`src/rtl/ufifo_wr_arb_if.sv`:
```
// Write-side bus of ufifo_wr_arb: two producer channels, the FIFO write port
// and the FIFO read-strobe observation, plus credit/grant status.
interface ufifo_wr_arb_if #(
    parameter int unsigned DW     = 8,
    parameter int unsigned LGFLEN = 2
);
    logic              i_a_valid;
    logic [DW-1:0]     i_a_data;
    logic              i_a_last;
    logic              o_a_ready;

    logic              i_b_valid;
    logic [DW-1:0]     i_b_data;
    logic              i_b_last;
    logic              o_b_ready;

    logic              o_wr;
    logic [DW-1:0]     o_data;
    logic              i_rd;
    logic [LGFLEN:0]   o_fill;
    logic              o_full;
    logic [1:0]        o_grant;

    // Producer/FIFO-side environment driving the arbiter
    modport master (
        output i_a_valid, i_a_data, i_a_last, i_b_valid, i_b_data, i_b_last, i_rd,
        input  o_a_ready, o_b_ready, o_wr, o_data, o_fill, o_full, o_grant
    );

    modport slave (
        input  i_a_valid, i_a_data, i_a_last, i_b_valid, i_b_data, i_b_last, i_rd,
        output o_a_ready, o_b_ready, o_wr, o_data, o_fill, o_full, o_grant
    );
endinterface

```
`src/rtl/ufifo_wr_arb.sv`:
```
// Packet-locked round-robin write arbiter in front of ufifo, with a credit
// counter that keeps the FIFO write port from overflowing the buffer.
module ufifo_wr_arb #(
    parameter int unsigned DW     = 8,
    parameter int unsigned LGFLEN = 2
) (
    input  logic           i_clk,
    input  logic           i_reset,
    ufifo_wr_arb_if.slave  bus
);
    localparam logic [LGFLEN:0] DEPTH = (LGFLEN+1)'(1 << LGFLEN);

    typedef enum logic [1:0] {IDLE, OWN_A, OWN_B} state_t;

    state_t          state, state_next;
    logic            last_b;        // 1: B was served last, so A wins the next tie
    logic            last_b_next;
    logic            acc_a, acc_b, acc;
    logic            rd_eff;
    logic [LGFLEN:0] fill_next;

    // State register
    always_ff @(posedge i_clk) begin
        if (i_reset) begin
            state  <= IDLE;
            last_b <= 1'b1;
        end else begin
            state  <= state_next;
            last_b <= last_b_next;
        end
    end

    // Next-state logic
    always_comb begin
        state_next  = state;
        last_b_next = last_b;
        unique case (state)
            IDLE: begin
                if (bus.i_a_valid && bus.i_b_valid)
                    state_next = last_b ? OWN_A : OWN_B;
                else if (bus.i_a_valid)
                    state_next = OWN_A;
                else if (bus.i_b_valid)
                    state_next = OWN_B;
            end
            OWN_A: begin
                if (acc_a && bus.i_a_last) begin
                    state_next  = IDLE;
                    last_b_next = 1'b0;
                end
            end
            OWN_B: begin
                if (acc_b && bus.i_b_last) begin
                    state_next  = IDLE;
                    last_b_next = 1'b1;
                end
            end
            default: state_next = IDLE;
        endcase
    end

    // Outputs decoded from registered state only
    always_comb begin
        bus.o_grant   = {state == OWN_B, state == OWN_A};
        bus.o_a_ready = (state == OWN_A) && !bus.o_full;
        bus.o_b_ready = (state == OWN_B) && !bus.o_full;
    end

    always_comb begin
        acc_a  = bus.o_a_ready && bus.i_a_valid;
        acc_b  = bus.o_b_ready && bus.i_b_valid;
        acc    = acc_a || acc_b;
        rd_eff = bus.i_rd && (bus.o_fill != '0);
        unique case ({acc, rd_eff})
            2'b10:   fill_next = bus.o_fill + 1'b1;
            2'b01:   fill_next = bus.o_fill - 1'b1;
            default: fill_next = bus.o_fill;
        endcase
    end

    // Full asserts on the edge that reaches DEPTH but releases one edge after
    // the pop, so ready never reappears in the same cycle the count drops.
    always_ff @(posedge i_clk) begin
        if (i_reset) begin
            bus.o_wr   <= 1'b0;
            bus.o_data <= '0;
            bus.o_fill <= '0;
            bus.o_full <= 1'b0;
        end else begin
            bus.o_wr   <= acc;
            if (acc)
                bus.o_data <= acc_a ? bus.i_a_data : bus.i_b_data;
            bus.o_fill <= fill_next;
            bus.o_full <= (fill_next == DEPTH) || (bus.o_fill == DEPTH);
        end
    end
endmodule

```
`src/flat_wrapper.sv`:
```
// flat-port wrapper written by rule: the top's interface ports become plain ports
module ufifo_wr_arb_flat 
#(
    parameter int unsigned DW     = 8,
    parameter int unsigned LGFLEN = 2
)
  (i_clk, i_reset, bus_i_a_valid, bus_i_a_data, bus_i_a_last, bus_i_b_valid, bus_i_b_data, bus_i_b_last, bus_i_rd, bus_o_a_ready, bus_o_b_ready, bus_o_wr, bus_o_data, bus_o_fill, bus_o_full, bus_o_grant);
  ufifo_wr_arb_if #(.DW(DW), .LGFLEN(LGFLEN)) bus_i ();
  input  logic i_clk;
  input  logic i_reset;
  input wire logic [$bits(bus_i.i_a_valid)-1:0] bus_i_a_valid;
  input wire logic [$bits(bus_i.i_a_data)-1:0] bus_i_a_data;
  input wire logic [$bits(bus_i.i_a_last)-1:0] bus_i_a_last;
  input wire logic [$bits(bus_i.i_b_valid)-1:0] bus_i_b_valid;
  input wire logic [$bits(bus_i.i_b_data)-1:0] bus_i_b_data;
  input wire logic [$bits(bus_i.i_b_last)-1:0] bus_i_b_last;
  input wire logic [$bits(bus_i.i_rd)-1:0] bus_i_rd;
  output wire logic [$bits(bus_i.o_a_ready)-1:0] bus_o_a_ready;
  output wire logic [$bits(bus_i.o_b_ready)-1:0] bus_o_b_ready;
  output wire logic [$bits(bus_i.o_wr)-1:0] bus_o_wr;
  output wire logic [$bits(bus_i.o_data)-1:0] bus_o_data;
  output wire logic [$bits(bus_i.o_fill)-1:0] bus_o_fill;
  output wire logic [$bits(bus_i.o_full)-1:0] bus_o_full;
  output wire logic [$bits(bus_i.o_grant)-1:0] bus_o_grant;
  assign bus_i.i_a_valid = bus_i_a_valid;
  assign bus_i.i_a_data = bus_i_a_data;
  assign bus_i.i_a_last = bus_i_a_last;
  assign bus_i.i_b_valid = bus_i_b_valid;
  assign bus_i.i_b_data = bus_i_b_data;
  assign bus_i.i_b_last = bus_i_b_last;
  assign bus_i.i_rd = bus_i_rd;
  assign bus_o_a_ready = bus_i.o_a_ready;
  assign bus_o_b_ready = bus_i.o_b_ready;
  assign bus_o_wr = bus_i.o_wr;
  assign bus_o_data = bus_i.o_data;
  assign bus_o_fill = bus_i.o_fill;
  assign bus_o_full = bus_i.o_full;
  assign bus_o_grant = bus_i.o_grant;
  ufifo_wr_arb #(.DW(DW), .LGFLEN(LGFLEN)) u_core (.i_clk(i_clk), .i_reset(i_reset), .bus(bus_i));
endmodule
```
`config.mk`:
```
export PLATFORM = asap7
export DESIGN_NAME = ufifo_wr_arb_flat
export DESIGN_NICKNAME = d
export VERILOG_FILES = /design/src/rtl/ufifo_wr_arb_if.sv /design/src/rtl/ufifo_wr_arb.sv /design/src/flat_wrapper.sv
export SDC_FILE = /design/constraint.sdc
export NUM_CORES = 1
export LEC_CHECK = 0
export BUFFER_PORTS_ARGS = -buffer_cell BUFx3_ASAP7_75t_R
export CELL_PAD_IN_SITES_DETAIL_PLACEMENT = 0
export CELL_PAD_IN_SITES_GLOBAL_PLACEMENT = 1
export CORE_ASPECT_RATIO = 0.6
export CORE_UTILIZATION = 37
export CORNER = TC
export DETAILED_ROUTE_END_ITERATION = 8
export GPL_TIMING_DRIVEN = 0
export HOLD_SLACK_MARGIN = 10.0
export PLACE_DENSITY = 0.88
export SYNTH_ARGS = -nofsm -noshare
export SYNTH_HDL_FRONTEND = slang
export SYNTH_SLANG_ARGS = --single-unit
```
`constraint.sdc`:
```
# times in ps, capacitances in fF
create_clock -name i_clk -period 270 [get_ports i_clk]
set_input_delay 67.5 -clock i_clk [delete_from_list [all_inputs] [get_ports i_clk]]
set_output_delay 67.5 -clock i_clk [all_outputs]
set_load 0.5 [all_outputs]
```
==> flow_metrics.tcl, run 1 <==
set metrics [dict create \
    outcome "finished, final reports clean" \
    hold_path_depth 2 \
    postCtsSetupBuffers 0 \
    die_area_um2 66.2 \
    clkPwrFrac_pct 23.2 \
    fin_crit_sh_pct 96.2 \
    pin_count 40 \
    postCtsHoldBufs 0 \
    clock_path_buffers 2 \
    yosysMostFrequentCell "INVx1" \
    p_sw_share_pct 27.1 \
    worstSetupPathType "reg -> out" \
    clkLatencyLatePin_ps 45 \
    firstDrtPassIters 3 \
    synth_compound_area_share_pct 25.2 \
    tritoncts "built" \
    start_util_pct 38.2 \
    dpl-instance-area_um2 18.0 \
    ir_worst_vdd_v 0.00196 \
    worstPathRequired_ps 203 \
    grt_pass1_wl_um 523 \
    p_int_mw 0.131 \
    yosysWarnings 1 \
    synth_nets 140 \
    yosys-top-cells-count "INVx1, DFFHQNx1, AND2x2" \
    worstPathArrival_ps 192 \
    post_cts_resized 0 \
    powerDensity_nw_per_um2 9760 \
    final_cells 193 \
    yosysSeqAreaShare_pct 34.0 \
    viasPerCell 6.21 \
    track_usage_pct 6.23 \
    async_flop_share_pct 0 \
    setup_viol 0 \
    final_core_util_pct 51.1 \
    nNetsFinal 183 \
    synthFlopType "DFFHQNx1" \
    slew_violations 0 \
    drc_errors 0 \
    ant_nets 0 \
    core_um2 35.9 \
    yosysUniqueCellTypes 29 \
    num_rows 17 \
    reg2reg_setup_slack_ps 21 \
    tightestPinTransition_ps 69.6 \
    syn_to_final_growth_pct 33.9 \
    synth.area.top_cells "DFFHQNx1, OA211x2, AND2x2, AO21x1, INVx1" \
    synth-simple-area-share_pct 26.8 \
    overflow 0 \
    n_antenna_cell 0 \
    port_buffers 38 \
    p_total_mw 0.179 \
    finalWirelength_um 316 \
    min_period_ps 260 \
    placedCellCount 189 \
    vias 1198 \
    die_y_um 6.72 \
    synth_top_area_share_pct 34.0 \
    synth_cells 117 \
    slew-limit-headroom_pct 78.2 \
    clock_sinks 16 \
    clkTransAtPathRegs_ps 29 \
    synthXorXnorAreaFrac_pct 1.17 \
    synth_top_cell_by_area "DFFHQNx1" \
    reg2reg_depth 5 \
    h-tree-depth 1 \
    grt_pass1_vias 1189 \
    design_area_um2 18.4 \
    hold_violations 0 \
    avgSynthCellArea_um2 0.117 \
    critPathMaxFanout 6 \
    start_kind "register" \
    synthAdderAreaFrac_pct 0 \
    rsz0062_at_grt "no" \
    die_w_um 9.86 \
    netlist_area_um2 13.7 \
    numCtsBuffers 3 \
    pwr-share-seq_pct 45.2 \
    switching_power_mw 0.0486 \
    dp_hpwl_um 249 \
    gp_congestion 0.513 \
    hp-class "in -> reg" \
    ys_ff_latch 16 \
    grt_start_max_net_pins 11 \
    p_leak_nw 19.3 \
    synth_comb_area_leader "simple AND/OR/NAND/NOR gates" \
    wl_per_cell_um 1.64 \
    drtIter0Drc 28 \
    setup_tns_ps 0 \
    drv_cap 0 \
    ctsRootBufferMaster "BUFx2" \
    cp-end-kind "primary output" \
    fmax_mhz 3850 \
    drive_above_1_share_pct 52.8 \
    comb_power_share_pct 31.6 \
    finClkSkew_ps 3.50 \
]
==> metal layers <==
metal,track usage (%),routed length (um),vias to the layer above
M7,0,0,-
M6,0,0,0
M5,2.22,15,0
M4,3.24,31,25
M3,10.7,133,80
M2,14.3,135,612
M1,-,-,481
==> critical path, cell delays in order, from the launching register on <==
cell and delay, ps:
DFFHQNx1 75, INVx2 16, AND2x2 23, BUFx2 18, BUFx3 16
==> stage by stage <==
step | setup WS, ps | hold slack [ps]
finish | 10.3 | 35.1
global route | 3.92 | 33.3
CTS | 10.8 | 35.2
detailed placement | 20.9 | 74.3
global placement | 23.0 | 71.5
floorplan | 37.2 | 63.2
==> power groups by stage <==
stage	sequential, mW	combinational [mW]	clock (mW)
final	0.0812	0.0566	0.0416
after global routing	0.0814	0.0596	0.0448
after CTS	0.0812	0.0569	0.0422
after detailed placement	0.0843	0.0566	0
after global placement	0.0842	0.0562	0
after floorplan	0.0840	0.0366	0
==> cells by family after synthesis <==
group / Yosys count
AOI/OAI and AO/OA: 31
xor gates and xnor gates: 1
buffers and inverters: 29
DFF: 16
and+or+nand+nor: 40
==> placed cells by master, fill, tap and decap left out, drive strengths merged <==
master  synthesis  final
AOI211          2      2
OAI21           1      1
AND2           12     12
AO221           1      1
OR4             1      1
XNOR2           1      1
OA21            3      3
OR5             1      1
AO32            2      2
AND3            4      4
OR2             2      2
OA211          10     10
BUF             7     49
AOI21           1      1
NOR2            3      3
OA22            1      1
INV            22     22
AND4            4      4
OR3             9      9
AO21           10     10
NAND2           4      4
DFFHQN         16     16
==> sequential cells by signal, indices dropped and copies added, names as in the netlist <==
signal / count
u_core.bus.o_wr: 1
u_core.bus.o_data: 8
u_core.bus.o_full: 1
u_core.state: 2
u_core.bus.o_fill: 3
u_core.last_b: 1
==> layout make-up <==
| cell class | instances | area, um^2 |
|---|---|---|
| Clock buffer | 4 | 0.335 |
| Tap cell | 34 | 0.991 |
| Fill cell | 210 | 17.6 |
| Multi-Input combinational cell | 72 | 7.29 |
| Inverter | 22 | 1.06 |
| Timing Repair Buffer | 38 | 3.32 |
| Buffer | 7 | 0.700 |
| Sequential cell | 16 | 4.67 |
==> worst paths after layout <==
path,start,end
max,u_core.state[1],bus_o_grant[1]
min,i_reset,u_core.bus.o_data[3]
max reg2reg,u_core.state[1],u_core.bus.o_fill[2]
min reg2reg,u_core.bus.o_fill[2],u_core.bus.o_fill[2]
Power figures use the tool's default switching activity.
==> run 2, diff against run 1 <==
--- a/config.mk
+++ b/config.mk
@@ -9,12 +9,12 @@
 export CELL_PAD_IN_SITES_DETAIL_PLACEMENT = 0
 export CELL_PAD_IN_SITES_GLOBAL_PLACEMENT = 1
 export CORE_ASPECT_RATIO = 0.6
-export CORE_UTILIZATION = 37
+export CORE_UTILIZATION = 33
 export CORNER = TC
 export DETAILED_ROUTE_END_ITERATION = 8
 export GPL_TIMING_DRIVEN = 0
 export HOLD_SLACK_MARGIN = 10.0
-export PLACE_DENSITY = 0.88
+export PLACE_DENSITY = 0.84
 export SYNTH_ARGS = -nofsm -noshare
 export SYNTH_HDL_FRONTEND = slang
 export SYNTH_SLANG_ARGS = --single-unit
==> constraint.sdc (replaced) <==
# times in ps, capacitances in fF
create_clock -name i_clk -period 230 [get_ports i_clk]
set_input_delay 57.5 -clock i_clk [delete_from_list [all_inputs] [get_ports i_clk]]
set_output_delay 57.5 -clock i_clk [all_outputs]
set_load 0.5 [all_outputs]
==> flow_metrics.tcl, run 2 (same netlist as run 1, synthesis figures left out) <==
set metrics [dict create \
    worstPathCellList "BUFx3 > AND3x1 > BUFx3" \
    outcome "complete, but fails checks" \
    pwr-share-seq_pct 44.8 \
    num_rows 18 \
    die_area_um2 72.2 \
    regMostFlops "u_core.bus.o_data" \
    slew-limit-headroom_pct 85.0 \
    reg2reg_setup_slack_ps -10 \
    start_util_pct 34.2 \
    drv_cap 0 \
    die_w_um 10.3 \
    ctsRootBufferMaster "BUFx2" \
    fmax_mhz 4160 \
    drtIter0Drc 21 \
    grt_pass1_wl_um 535 \
    slew_violations 0 \
    final_cells 205 \
    finClkSkew_ps 2.59 \
    clkPwrFrac_pct 18.4 \
    placedCellCount 191 \
    clock_path_buffers 2 \
    fin_crit_sh_pct 105 \
    min_period_ps 241 \
    overflow 0 \
    wl_m4_um 31 \
    largest_reg_flops 8 \
    worstPathRequired_ps 173 \
    dpl-instance-area_um2 18.1 \
    numCtsBuffers 3 \
    n_antenna_cell 0 \
    hold_path_depth 2 \
    regToRegStartpoint "u_core.state[0]" \
    die_y_um 6.99 \
    final_common_cell "BUFx3" \
    ir_worst_vdd_v 0.00272 \
    ant_nets 0 \
    setup_slack_ps -10.6 \
    port_buffers 38 \
    h-tree-depth 1 \
    p_leak_nw 23.4 \
    clkLatencyLatePin_ps 43 \
    gp_congestion 0.498 \
    cp-end-kind "primary output" \
    setup_viol 16 \
    wl_per_cell_um 1.67 \
    tightestPinTransition_ps 48.0 \
    wl_m3_um 148 \
    viasPerCell 6.31 \
    clkTransAtPathRegs_ps 27 \
    core_um2 40.2 \
    critPathMaxStageDelay_ps 72 \
    worstPathArrival_ps 183 \
    track_usage_pct 5.80 \
    pin_count 40 \
    vias 1293 \
    drive_above_1_share_pct 56.8 \
    wl_m2_um 139 \
    hold_start "i_reset" \
    syn_to_final_growth_pct 47.3 \
    reg2reg_depth 6 \
    worstSetupPathType "reg -> out" \
    switching_power_mw 0.0585 \
    design_area_um2 20.2 \
    comb_power_share_pct 36.8 \
    tritoncts "built" \
    powerDensity_nw_per_um2 10500 \
    grt_pass1_vias 1222 \
    clock_sinks 16 \
    slowest_stage "DFFHQNx1" \
    firstDrtPassIters 3 \
    crit_path_frequent_cell "BUFx3" \
    worst_r2r_endpoint "u_core.bus.o_fill[1]" \
    dp_hpwl_um 251 \
    critPathMaxFanout 4 \
    nNetsFinal 194 \
    hold-path-endpoint "u_core.bus.o_data[3]" \
    drc_errors 0 \
    grt_start_max_net_pins 11 \
    hold_violations 0 \
    finalWirelength_um 343 \
    p_sw_share_pct 27.6 \
    reg.largest.list "u_core.bus.o_data x8, u_core.bus.o_fill x3, u_core.state x2" \
    final_cell_mix "BUFx3, INVx1, DFFHQNx1" \
    hp-class "in -> reg" \
    p_int_mw 0.154 \
    violations "negative setup slack" \
    start_kind "register" \
    rsz0062_at_grt "yes" \
]
-- run 2: cell count changes in the layout (fill, tap and decap cells not counted), sizes merged --
| cell | before | now |
|---|---|---|
| BUF | 49 | 59 |
-- run 2: layout make-up --
class                           count  area (um^2)
Timing Repair Buffer               50         4.78
Buffer                              6        0.656
Clock buffer                        3        0.219
Inverter                           22         1.08
Fill cell                         212         19.9
Multi-Input combinational cell     72         7.76
Sequential cell                    16         4.67
Tap cell                           36         1.05
-- run 2: critical path, delay by kind of cell (launching register included) --
family / cells / cell delay (ps)
simple gates: 1 / 24
buf+inv: 2 / 43
flops: 1 / 72
-- run 2: worst max path at each step --
stage | cells past startpoint | end | slack, ps | from
5_1_grt | 6 | u_core.bus.o_fill[1] | -20 | u_core.state[0]
3_5_place_dp | 6 | u_core.bus.o_fill[1] | -14 | u_core.state[0]
6_report | 3 | bus_o_b_ready | -11 | u_core.state[0]
4_1_cts | 3 | bus_o_b_ready | -12 | u_core.state[0]
3_3_place_gp | 6 | u_core.bus.o_fill[1] | -12 | u_core.state[0]
2_1_floorplan | 6 | u_core.bus.o_fill[1] | -2 | u_core.state[0]
-- run 2: power groups by stage --
stage	combinational (mW)	sequential, mW	clock (mW)
final	0.0780	0.0952	0.0391
after global routing	0.0812	0.0956	0.0412
after detailed placement	0.0668	0.0989	0
after CTS	0.0760	0.0953	0.0393
after global placement	0.0660	0.0988	0
after floorplan	0.0430	0.0986	0
-- run 2: routing by layer --
layer | vias up | global-route usage, % | part of all wire, %
M7 | - | 0 | 0
M6 | 0 | 0 | 0
M5 | 0 | 3.42 | 7.0
M4 | 27 | 2.03 | 9.0
M3 | 93 | 9.95 | 43
M2 | 671 | 13.3 | 41
M1 | 502 | - | -
-- run 2: metrics by stage --
stage / hold slack, ps / worst slack, ps / TNS [ps] / power [mW] / utilization [%]
6_report: 27.0 / -10.6 / -70.9 / 0.212 / 50.3
5_1_grt: 26.9 / -19.7 / -197 / 0.218 / 50.3
4_1_cts: 26.4 / -11.8 / -65.4 / 0.211 / 49.2
3_5_place_dp: 72.2 / -13.8 / -91.5 / 0.166 / 45.1
3_3_place_gp: 71.6 / -11.7 / -69.8 / 0.165 / 45.1
2_1_floorplan: 53.2 / -2.23 / -2.23 / 0.142 / -
-- run 2: what timing repair did --
item / CTS / global route
setup endpoints to repair: 15 / 17
hold endpoints to repair: 0 / 0
hold buffers: 0 / 0
gates cloned: 1 / 0
pin swaps: 12 / 5
setup buffers: 7 / 4
gates resized for setup: 15 / 1
==> run 3, diff against run 2 <==
--- a/config.mk
+++ b/config.mk
@@ -5,16 +5,17 @@
 export SDC_FILE = /design/constraint.sdc
 export NUM_CORES = 1
 export LEC_CHECK = 0
+export ABC_AREA = 1
 export BUFFER_PORTS_ARGS = -buffer_cell BUFx3_ASAP7_75t_R
 export CELL_PAD_IN_SITES_DETAIL_PLACEMENT = 0
 export CELL_PAD_IN_SITES_GLOBAL_PLACEMENT = 1
-export CORE_ASPECT_RATIO = 0.6
-export CORE_UTILIZATION = 33
+export CORE_UTILIZATION = 35
 export CORNER = TC
+export CTS_CLUSTER_DIAMETER = 30
 export DETAILED_ROUTE_END_ITERATION = 8
 export GPL_TIMING_DRIVEN = 0
 export HOLD_SLACK_MARGIN = 10.0
-export PLACE_DENSITY = 0.84
+export PLACE_DENSITY = 0.85
 export SYNTH_ARGS = -nofsm -noshare
 export SYNTH_HDL_FRONTEND = slang
 export SYNTH_SLANG_ARGS = --single-unit
==> flow_metrics.tcl, run 3 <==
set metrics [dict create \
    grt_pass1_wl_um 519 \
    p_leak_nw 22.4 \
    slew_violations 0 \
    gp_congestion 0.494 \
    num_rows 24 \
    port_buffers 39 \
    critPathMaxFanout 4 \
    ant_nets 0 \
    tightestPinTransition_ps 54.1 \
    syn_to_final_growth_pct 41.6 \
    setup_slack_ps -31.3 \
    drv_cap 0 \
    critPathMaxStageDelay_ps 76 \
    regMostFlops "u_core.bus.o_data" \
    die_area_um2 74.0 \
    powerDensity_nw_per_um2 18500 \
    crit_path_frequent_cell "NAND3x2" \
    netlist_area_um2 15.3 \
    final_cells 226 \
    avgSynthCellArea_um2 0.122 \
    synth_top_area_share_pct 30.6 \
    synth_top_cell_by_area "DFFHQNx1" \
    setup_viol 16 \
    fin_crit_sh_pct 114 \
    final_cell_mix "BUFx3, INVx1, NAND2x1, AO21x1, DFFHQNx1" \
    wl_per_cell_um 1.34 \
    hp-class "in -> reg" \
    async_flop_share_pct 0 \
    violations "negative setup slack" \
    worstSetupPathType "reg -> reg" \
    firstDrtPassIters 3 \
    finalWirelength_um 303 \
    synth_nets 148 \
    core_um2 42.3 \
    ctsRootBufferMaster "BUFx2" \
    design_area_um2 21.6 \
    vias 1167 \
    largest_reg_flops 8 \
    postCtsHoldBufs 0 \
    yosysMostFrequentCell "INVx1" \
    slew-limit-headroom_pct 83.1 \
    reg.largest.list "u_core.bus.o_data x8, u_core.bus.o_fill x3, u_core.state x2" \
    ir_worst_vdd_v 0.00376 \
    synthFlopType "DFFHQNx1" \
    fmax_mhz 3830 \
    worstPathCellList "BUFx6f > NOR2x2 > NAND3x2 > BUFx12f > NAND3x2 > NAND2x2 > XOR2x1 > NOR2x1 > NAND2x1 > AOI21x1" \
    dp_hpwl_um 233 \
    viasPerCell 5.16 \
    clkTransAtPathRegs_ps 29 \
    yosys-top-cells-count "INVx1, NAND2x1, AO21x1, DFFHQNx1, NOR2x1" \
    grt_pass1_vias 1184 \
    cpLargestDelayFamily "simple AND/OR/NAND/NOR gates" \
    yosysUniqueCellTypes 30 \
    clock_sinks 16 \
    numCtsBuffers 3 \
    yosysWarnings 1 \
    cp-end-kind "register" \
    clock_path_buffers 2 \
    worstPathArrival_ps 297 \
    tritoncts "built" \
    h-tree-depth 1 \
    synth_cells 125 \
    die_y_um 8.60 \
    dpl-instance-area_um2 20.1 \
    pin_count 40 \
    slowest_stage "DFFHQNx2" \
    drtIter0Drc 18 \
    n_antenna_cell 0 \
    placedCellCount 212 \
    start_util_pct 36.0 \
    drc_errors 0 \
    min_period_ps 261 \
    track_usage_pct 5.40 \
    overflow 0 \
    hold_violations 0 \
    synth.area.top_cells "DFFHQNx1, NAND2x1, AO21x1, NAND3x2, INVx1" \
    worstPathRequired_ps 266 \
    ys_ff_latch 16 \
    wl_m3_um 143 \
    nNetsFinal 202 \
    final_common_cell "BUFx3" \
    drive_above_1_share_pct 48.9 \
    clkLatencyLatePin_ps 44 \
    yosysSeqAreaShare_pct 30.6 \
    finClkSkew_ps 3.01 \
    wl_m2_um 114 \
    rsz0062_at_grt "yes" \
    outcome "complete, but fails checks" \
    start_kind "register" \
    die_w_um 8.60 \
    crit_buf_inv 2 \
    wl_m4_um 30 \
    grt_start_max_net_pins 11 \
]
run 3: cell count changes after synthesis, sizes merged, moves of 2 or more:
cell	before	now
AND3	4	10
NOR2	3	10
OR2	2	0
OA211	10	1
AND4	4	2
OR3	9	0
AND2	12	7
OAI21	1	3
AO21	10	16
NAND3	0	5
OA21	3	1
NAND2	4	19
AOI211	2	0
run 3: power breakdown:
part,leakage (nW),internal (mW),total [mW],switching [mW]
Combinational,18.4,0.113,0.224,0.111
Clock,0.341,0.0214,0.0482,0.0268
Sequential,3.67,0.113,0.127,0.0141
Total,22.4,0.248,0.399,0.152
run 3: cells by family (layout without fill, tap and decap cells):
family                    after synthesis  in the layout  share of synthesized area [%]
buffers and inverters                  29             82                           13.6
AOI/OAI and AO/OA                      25             25                           16.2
xor gates and xnor gates                1              1                           1.15
DFF                                    16             16                           30.6
and+or+nand+nor                        54             54                           38.5
run 3: metal layers:
metal,track usage (%),part of all wire [%],vias up
M1,-,-,496
M4,2.74,9.9,23
M2,10.9,38,588
M3,10.5,47,60
M5,2.07,5.0,0
M6,0,0,0
M7,0,0,-
run 3: final timing paths:
kind	startpoint	endpoint	slack [ps]	depth (start not counted)
setup reg to reg	u_core.state[0]	u_core.bus.o_full	-31	10
hold reg to reg	u_core.bus.o_data[6]	u_core.bus.o_data[6]	66	2
setup / recovery	u_core.state[0]	u_core.bus.o_full	-31	10
hold / removal	i_reset	u_core.bus.o_full	18	2
run 3: final cells by class:
type / count / area [um^2]
fillers: 219 / 20.7
multi-input cells: 80 / 8.53
flip-flops and latches: 16 / 4.69
repair buffers: 50 / 4.64
well taps: 48 / 1.40
inverters: 23 / 1.17
plain buffers: 5 / 0.831
clock buffers: 4 / 0.335
run 3: per-stage QoR:
step | utilization, % | total power, mW | setup WS (ps) | setup TNS (ps) | hold slack (ps)
2_1_floorplan | - | 0.293 | -33.3 | -235 | 52.2
3_5_place_dp | 47.4 | 0.342 | -46.1 | -376 | 66.2
3_3_place_gp | 47.4 | 0.340 | -44.5 | -360 | 65.4
6_report | 51.0 | 0.399 | -31.3 | -364 | 18.2
5_1_grt | 51.0 | 0.417 | -40.1 | -483 | 15.8
4_1_cts | 50.9 | 0.400 | -32.5 | -382 | 16.9
run 3: worst register-to-register path: stages, from the launching register on:
cell and delay, ps:
DFFHQNx2 76, BUFx6f 26, NOR2x2 14, NAND3x2 17, BUFx12f 22, NAND3x2 19
NAND2x2 14, XOR2x1 28, NOR2x1 15, NAND2x1 11, AOI21x1 12
run 3: timing repair:
action	CTS	global route
gates resized for setup	7	1
pin swaps	12	8
endpoints found under the setup margin	15	17
gates cloned	1	0
setup buffers	8	2
